===== src/rtl/egg_run_sequencer.sv =====
// Run sequencer for the egg-drop CPU: holds configuration, resets the CPU,
// times the run and latches its results for display.
module egg_run_sequencer #(
    parameter int          RST_HOLD       = 8,
    parameter logic [31:0] TIMEOUT_CYCLES = 32'd1_000_000
) (
    input  logic        in_clk,
    input  logic        in_rst,
    input  logic [15:0] in_data,
    input  logic        is_init_floors,
    input  logic        is_init_resistance,
    input  logic        start_btn,
    input  logic        abort_btn,
    input  logic        cpu_halt,
    input  logic [31:0] cpu_attempt_count,
    input  logic [31:0] cpu_broken_count,
    input  logic        cpu_last_broken,
    output logic [15:0] cfg_floors,
    output logic [15:0] cfg_resistance,
    output logic        cpu_rst_n,
    output logic        busy,
    output logic        done,
    output logic        err,
    output logic [1:0]  err_code,
    output logic        last_broken,
    output logic [31:0] run_cycles,
    output logic [31:0] disp_data
);

    typedef enum logic [2:0] {
        ST_IDLE = 3'd0,
        ST_HOLD = 3'd1,
        ST_RUN  = 3'd2,
        ST_DONE = 3'd3,
        ST_ERR  = 3'd4
    } state_t;

    localparam logic [31:0] HOLD_LAST = 32'(RST_HOLD - 1);
    localparam logic [31:0] RUN_LAST  = TIMEOUT_CYCLES - 32'd1;

    state_t      state_r, state_s;
    logic        start_prev_r;
    logic [31:0] hold_cnt_r, hold_cnt_s;
    logic [31:0] run_cnt_r, run_cnt_s;
    logic [15:0] floors_r, floors_s, res_r, res_s;
    logic        floors_vld_r, floors_vld_s, res_vld_r, res_vld_s;
    logic [31:0] attempt_r, attempt_s, broken_r, broken_s;
    logic        last_broken_r, last_broken_s;
    logic [31:0] run_cycles_r, run_cycles_s;
    logic [1:0]  err_code_r, err_code_s;
    logic        busy_r, done_r, err_r, cpu_rst_n_r;
    logic        start_s, load_s;

    assign start_s = start_btn & ~start_prev_r;
    assign load_s  = is_init_floors | is_init_resistance;

    // Next-state, configuration and result capture
    always_comb begin
        state_s       = state_r;
        hold_cnt_s    = hold_cnt_r;
        run_cnt_s     = run_cnt_r;
        floors_s      = floors_r;
        res_s         = res_r;
        floors_vld_s  = floors_vld_r;
        res_vld_s     = res_vld_r;
        attempt_s     = attempt_r;
        broken_s      = broken_r;
        last_broken_s = last_broken_r;
        run_cycles_s  = run_cycles_r;
        err_code_s    = err_code_r;
        case (state_r)
            ST_IDLE, ST_DONE, ST_ERR: begin
                if (load_s) begin
                    if (is_init_floors) begin
                        floors_s     = in_data;
                        floors_vld_s = 1'b1;
                    end else begin
                        res_s     = in_data;
                        res_vld_s = 1'b1;
                    end
                    err_code_s = 2'd0;
                    state_s    = ST_IDLE;
                end else if (start_s && (state_r != ST_ERR)) begin
                    if (!(floors_vld_r && res_vld_r)) begin
                        err_code_s = 2'd1;
                        state_s    = ST_ERR;
                    end else if (floors_r == 16'd0) begin
                        err_code_s = 2'd2;
                        state_s    = ST_ERR;
                    end else begin
                        err_code_s = 2'd0;
                        hold_cnt_s = 32'd0;
                        state_s    = ST_HOLD;
                    end
                end else begin
                    state_s = state_r;
                end
            end
            ST_HOLD: begin
                if (abort_btn) begin
                    state_s = ST_IDLE;
                end else if (hold_cnt_r == HOLD_LAST) begin
                    run_cnt_s = 32'd0;
                    state_s   = ST_RUN;
                end else begin
                    hold_cnt_s = hold_cnt_r + 32'd1;
                end
            end
            ST_RUN: begin
                // abort beats halt, halt beats timeout
                if (abort_btn) begin
                    state_s = ST_IDLE;
                end else if (cpu_halt) begin
                    attempt_s     = cpu_attempt_count;
                    broken_s      = cpu_broken_count;
                    last_broken_s = cpu_last_broken;
                    run_cycles_s  = run_cnt_r + 32'd1;
                    state_s       = ST_DONE;
                end else if (run_cnt_r == RUN_LAST) begin
                    err_code_s = 2'd3;
                    state_s    = ST_ERR;
                end else begin
                    run_cnt_s = run_cnt_r + 32'd1;
                end
            end
            default: begin
                state_s = ST_IDLE;
            end
        endcase
    end

    // State, data and status registers
    always_ff @(posedge in_clk or negedge in_rst) begin
        if (!in_rst) begin
            state_r       <= ST_IDLE;
            start_prev_r  <= 1'b1;
            hold_cnt_r    <= 32'd0;
            run_cnt_r     <= 32'd0;
            floors_r      <= 16'd0;
            res_r         <= 16'd0;
            floors_vld_r  <= 1'b0;
            res_vld_r     <= 1'b0;
            attempt_r     <= 32'd0;
            broken_r      <= 32'd0;
            last_broken_r <= 1'b0;
            run_cycles_r  <= 32'd0;
            err_code_r    <= 2'd0;
            busy_r        <= 1'b0;
            done_r        <= 1'b0;
            err_r         <= 1'b0;
            cpu_rst_n_r   <= 1'b0;
        end else begin
            state_r       <= state_s;
            start_prev_r  <= start_btn;
            hold_cnt_r    <= hold_cnt_s;
            run_cnt_r     <= run_cnt_s;
            floors_r      <= floors_s;
            res_r         <= res_s;
            floors_vld_r  <= floors_vld_s;
            res_vld_r     <= res_vld_s;
            attempt_r     <= attempt_s;
            broken_r      <= broken_s;
            last_broken_r <= last_broken_s;
            run_cycles_r  <= run_cycles_s;
            err_code_r    <= err_code_s;
            busy_r        <= (state_s == ST_HOLD) || (state_s == ST_RUN);
            done_r        <= (state_s == ST_DONE);
            err_r         <= (state_s == ST_ERR);
            cpu_rst_n_r   <= (state_s == ST_RUN);
        end
    end

    assign cfg_floors     = floors_r;
    assign cfg_resistance = res_r;
    assign cpu_rst_n      = cpu_rst_n_r;
    assign busy           = busy_r;
    assign done           = done_r;
    assign err            = err_r;
    assign err_code       = err_code_r;
    assign last_broken    = last_broken_r;
    assign run_cycles     = run_cycles_r;
    assign disp_data      = (state_r == ST_DONE) ? {attempt_r[15:0], broken_r[15:0]}
                                                 : {floors_r, res_r};

endmodule


===== config.mk =====
export PLATFORM = asap7
export DESIGN_NAME = egg_run_sequencer
export DESIGN_NICKNAME = d
export VERILOG_FILES = /design/src/rtl/egg_run_sequencer.sv
export SDC_FILE = /design/constraint.sdc
export NUM_CORES = 1
export LEC_CHECK = 0
export ABC_CLOCK_PERIOD_IN_PS = 760
export BUFFER_PORTS_ARGS = -buffer_cell BUFx2_ASAP7_75t_R
export CORE_UTILIZATION = 50
export CORNER = WC
export DETAILED_ROUTE_END_ITERATION = 12
export PLACE_DENSITY_LB_ADDON = 0.1
export SLEW_MARGIN = 20
export SYNTH_ARGS = -nofsm -noshare
export SYNTH_HDL_FRONTEND = slang
export SYNTH_SLANG_ARGS = --single-unit

===== constraint.sdc =====
# times in ps, capacitances in fF
create_clock -name in_clk -period 760 [get_ports in_clk]
set_clock_uncertainty 5 [all_clocks]
set_input_delay 38 -clock in_clk [delete_from_list [all_inputs] [get_ports in_clk]]
set_output_delay 38 -clock in_clk [all_outputs]
set_load 5 [all_outputs]

==> results.ini, run 1 <==
[routing]
viasPerCell=6.885
drcViolationCount=0
wl_m3_um=1657
dr.pass1.iters=5
final_antenna_net_count=0
m4_length_um=276
via_count=11180
wl_per_cell_um=1.970
drtIter0Drc=294
wl_m2_um=1146
finalWirelength_um=3200

[timing]
worst_slew_pin_slew_ps=241.5
fmax_mhz=1471
relSlewSlack=0.2453
tns_ps=0
hold_violations=0
setup_viol=0
finalCritPeriodShare=0.8945
rsz0062_at_grt=false
setup_ws_ps=80.17
post-route-min-period_ps=679.8
drv_slew=0

[worst_setup_path]
reg2reg_from=run_cnt_r[1]$_DFFE_PN0P_
crit_path_cell_trace=OR5x1 -> NOR2x1 -> AND4x1 -> AO22x1 -> AO211x2 -> OA21x2
r2r_cells=6
reg2reg_to=run_cnt_r[25]$_DFFE_PN0P_
arrival_ps=770
ff2ff_setup_slack_ps=80
slowest_delay_ps=131
setup.worst_path.class=flop to flop
path_buf_inv=0
crit_end=run_cnt_r[25]$_DFFE_PN0P_
cp.required_ps=850
cp_top_family=simple AND/OR/NAND/NOR gates
crit_cells=6
path_max_fanout=15
worstSetupEndpointType=flop
worstSetupStartpoint=run_cnt_r[1]$_DFFE_PN0P_
critPathLaunchType=flop
crit_path_top_delay_cell=DFFASRHQNx1

[power_and_ir_drop]
peakVddDrop_v=0.001244
p_per_area_nw_per_um2=2942
internal-power_mw=0.3362
p_sw_frac=0.3639
pwr-share-comb=0.274
switchingPower_mw=0.1934
p_clk_frac=0.338
leakage_nw=1900
seqPwrFrac=0.389

[synth]
synth-main-ff-cell=DFFASRHQNx1
ys_ff_latch=172
synthTopCellsByArea=DFFASRHQNx1, AO21x1, OA21x2, NAND2x1, NOR2x1
syn_avg_cell_area_sq_um=0.1404
syn_area_sq_um=140.9
yosys.cell_types.count=39
synth_cells=1003
ys_warn_count=1
netlist_top_cells_count=DFFASRHQNx1, INVx1, AO21x1
synth_top_area_cell=DFFASRHQNx1
seq_area_frac_synth=0.4629
synth.most_common_cell=DFFASRHQNx1
async_reset_ff_frac=1.000
synth_top_area_frac=0.4629

[job]
drv_cap=0

[final_layout]
layout-drive-gt1-share=0.3702
syn_to_final_growth_pct=28.27
fin_cells=1624
antenna_cells=0
stdcell_area_sq_um=180.7
final_nets=1577

[die]
dieArea_sq_um=352.8
die_h_um=18.78
coreArea_sq_um=275.7
num_rows=61
start_util=0.5109
io_pins=191
die_w_um=18.78

[hold_path]
hp-class=primary input to flop

[clock_tree]
clk_pin_slew_ps=27
cts.sinks=172
cts_setup_buffers=0
cts_root_buf=BUFx4
cts_tree=built
hold_buffers=178
max-clock-path-buffers=2
htreeDepth=4
cts_buffers=17
insertion_delay_ps=132

[global_route]
grt_max_degree=93
grt_pass1_vias=10300
grt_pass1_wl_um=5096
grt_overflow=0
grt_util_all_layers=0.1124

[run_status]
outcome=finished clean

[placed_design]
hpwl_um=2194
portBuffers=158
placedInstanceArea_sq_um=160.3
gp_congestion=0.5795
pre_cts_slack_ps=92.50
numPlacedInstances=1410

cells by family (layout without fill, tap and decap cells):
family                 Yosys count  in the layout  synth area share
AND/OR/NAND/NOR                379            379            0.2504
AO/OA/AOI/OAI                  261            261            0.2044
buffers and inverters          181            509           0.07152
flip-flops                     172            172            0.4629
XOR/XNOR                         9              9           0.01045
other                            1            172         0.0003105
sequential cells by signal, indices dropped and copies added (netlist names), 2 cells and up:
signal and count:
hold_cnt_r 32, run_cnt_r 32, run_cycles 32, attempt_r 16
broken_r 16, cfg_floors 16, cfg_resistance 16, err_code 2
state_r 2
through the flow:
step | total power, mW | util | hold WS, ps
6_report | 0.5315 | 0.6553 | 5.470
5_1_grt | 0.5474 | 0.6553 | 0.3605
4_1_cts | 0.5306 | 0.6520 | 1.628
3_5_place_dp | 0.3386 | 0.5814 | 45.12
3_3_place_gp | 0.3374 | 0.5814 | 44.64
2_1_floorplan | 0.3074 | - | -9.842
metal layers:
layer / GRT usage / up-vias
M7: 0 / -
M6: 0 / 0
M5: 0.03157 / 2
M4: 0.02893 / 137
M3: 0.2388 / 656
M2: 0.2515 / 6171
M1: - / 4216
cell usage in the layout, fill, tap and decap left out, drive strengths merged, types with 5 or more instances in the layout:
cell type / count
OR5: 11
NOR2: 74
NOR3: 7
OA21: 79
OR4: 26
AND4: 25
AND2: 35
AND3: 44
AO21: 98
AOI21: 8
INV: 126
OR3: 46
AO31: 7
OA211: 7
OR2: 18
NAND2: 79
BUF: 377
CKINVDC: 6
DFFASRHQN: 172
TIEHI: 172
AND5: 11
XNOR2: 5
OAI21: 33
how the worst min path moves through the flow:
stage,from,to,slack (ps),cells after the start
detailed placement,start_btn,start_prev_r$_DFF_PN1_,45,1
global route,cpu_halt,err$_DFF_PN0_,0.4,5
floorplan,in_rst,start_prev_r$_DFF_PN1_,-10,0
finish,cpu_halt,err$_DFF_PN0_,5,5
CTS,in_rst,attempt_r[1]$_DFFE_PN0P_,2,4
global placement,start_btn,start_prev_r$_DFF_PN1_,45,1
power by group through the flow:
stage                     registers, mW  clock network (mW)  logic [mW]
final                             0.207               0.179       0.146
after global routing              0.208               0.187       0.152
after CTS                         0.206               0.180       0.144
after detailed placement          0.210                   0       0.129
after global placement            0.210                   0       0.128
after floorplan                   0.202                   0       0.106
tightest hold or removal path, stage by stage:
cell and delay, ps:
BUFx2 21, BUFx2 29, INVx1 18, AND4x1 24, OR2x2 32
final cells by class:
| type | count | area (sq um) |
|---|---|---|
| Tie cell | 172 | 7.523 |
| Fill cell | 1491 | 95.03 |
| Timing Repair Buffer | 359 | 27.29 |
| Tap cell | 122 | 3.558 |
| Clock buffer | 18 | 3.572 |
| Clock inverter | 14 | 2.814 |
| Inverter | 118 | 5.176 |
| Multi-Input combinational cell | 649 | 65.54 |
| Sequential cell | 172 | 65.20 |
(Power assumes the default switching activity.)
==> run 2: changes to the inputs <==
Settings changed: CORE_ASPECT_RATIO set to 1.1.
==> run 2 against run 1 <==
Against the previous run: cell area shrank 0.46%; global-route usage is essentially flat; clock power barely moved; register-to-register slack improved by 18 ps; critical path depth grew 3; cell count up 0.55%; sequential share of layout area rose by 0.17 points; largest cell class unchanged.
==> results.ini, run 2 (same netlist as run 1, synthesis figures left out) <==
[run_status]
outcome=finished clean

[clock_tree]
clk_pin_slew_ps=26
hold_buffers=179
cts.sinks=172
htreeDepth=4
cts_tree=built
cts_setup_buffers=0
insertion_delay_ps=129
cts_buffers=17
max-clock-path-buffers=2
cts_root_buf=BUFx4

[routing]
finalWirelength_um=3249
final_antenna_net_count=0
via_count=11190
viasPerCell=6.850
drtIter0Drc=269
drcViolationCount=0
dr.pass1.iters=4
wl_per_cell_um=1.990

[worst_setup_path]
crit_path_cell_trace=OR5x1 -> BUFx2 -> OR3x1 -> OR3x1 -> BUFx4f -> BUFx4f -> OR4x1 -> XOR2x2 -> AO31x2
crit_path_top_delay_cell=DFFASRHQNx1
ff2ff_setup_slack_ps=98
arrival_ps=752
critPathLaunchType=flop
worstSetupEndpointType=flop
reg2reg_from=run_cnt_r[3]$_DFFE_PN0P_
path_buf_inv=3
path_max_fanout=9
reg2reg_to=run_cnt_r[26]$_DFFE_PN0P_
setup.worst_path.class=flop to flop
cp_top_family=simple AND/OR/NAND/NOR gates
r2r_cells=9
cp.required_ps=850
slowest_delay_ps=117

[hold_path]
worstHoldPathCells=4
hp-start=abort_btn
hold_end=hold_cnt_r[1]$_DFFE_PN0P_
hp-class=primary input to flop

[final_layout]
layout_common_cells=BUFx2, DFFASRHQNx1, TIEHIx1
fill_cells=1548
syn_to_final_growth_pct=27.68
final_nets=1580
layout-drive-gt1-share=0.3714
antenna_cells=0
final_common_cell=BUFx2
fin_util=0.6533

[timing]
hold-worst-slack_ps=4.808
drv_slew=0
hold_violations=0
finalCritPeriodShare=0.8707
relSlewSlack=0.2965
rsz0062_at_grt=false
tns_ps=0
setup_viol=0
worst_slew_pin_slew_ps=225.1
fmax_mhz=1511
post-route-min-period_ps=661.7

[die]
die_w_um=18.00
die_h_um=19.60
io_pins=191
num_rows=64
start_util=0.5117
dieArea_sq_um=352.9
coreArea_sq_um=275.3

[power_and_ir_drop]
leakage_nw=1890
peakVddDrop_v=0.001360
p_per_area_nw_per_um2=2940
power.total_mw=0.5288

[global_route]
grt_max_degree=80
grt_overflow=0
grt_pass1_wl_um=5160
grt_util_all_layers=0.1121
grt_pass1_vias=10310

[job]
drv_cap=0

[placed_design]
gp_congestion=0.5725
portBuffers=158
hpwl_um=2224

run 2: through the flow:
step	setup slack (ps)	instance area [sq um]	cells
after CTS	113.3	179.6	1631
final	98.30	179.8	1633
after floorplan	170.9	148.3	1174
after global routing	86.67	179.8	1633
after global placement	120.5	160.8	1420
after detailed placement	117.2	160.8	1420
run 2: metal layers:
layer / global-route usage / part of all wire / routed length, um
M7: 0 / 0 / 0
M6: 0 / 0 / 0
M5: 0.03294 / 0.036 / 118
M2: 0.2500 / 0.35 / 1149
M3: 0.2344 / 0.52 / 1690
M4: 0.03051 / 0.090 / 291
run 2: area by class of cell:
cell class                 instances  area [sq um]  area share
clock buffer                      19         3.776     0.02100
clock inverter                    13         1.910     0.01062
inverter                         118         5.176     0.02878
multi-input combinational        649         65.54      0.3644
sequential                       172         65.20      0.3625
tap                              128         3.732     0.02075
tie                              172         7.523     0.04183
timing repair buffer             362         26.99      0.1501
run 2: tightest hold or removal path: stages:
cell,delay [ps]
BUFx2,20
BUFx2,38
NOR2x1,30
AO22x1,34
run 2: worst max-delay path by stage:
stage	start	to	slack, ps	cells past startpoint
finish	run_cnt_r[3]$_DFFE_PN0P_	run_cnt_r[26]$_DFFE_PN0P_	98	9
detailed placement	run_cnt_r[3]$_DFFE_PN0P_	run_cnt_r[27]$_DFFE_PN0P_	117	7
floorplan	run_cnt_r[2]$_DFFE_PN0P_	run_cnt_r[26]$_DFFE_PN0P_	171	10
global route	run_cnt_r[3]$_DFFE_PN0P_	run_cnt_r[26]$_DFFE_PN0P_	87	9
CTS	run_cnt_r[3]$_DFFE_PN0P_	run_cnt_r[26]$_DFFE_PN0P_	113	7
global placement	run_cnt_r[3]$_DFFE_PN0P_	run_cycles[25]$_DFFE_PN0P_	121	7
run 2: report_power, final:
| part | leakage, nW | switching (mW) | internal (mW) |
|---|---|---|---|
| Sequential | 392 | 0.0230 | 0.181 |
| Combinational | 1400 | 0.0786 | 0.0674 |
| Clock | 99.4 | 0.0871 | 0.0895 |
| Total | 1890 | 0.189 | 0.338 |
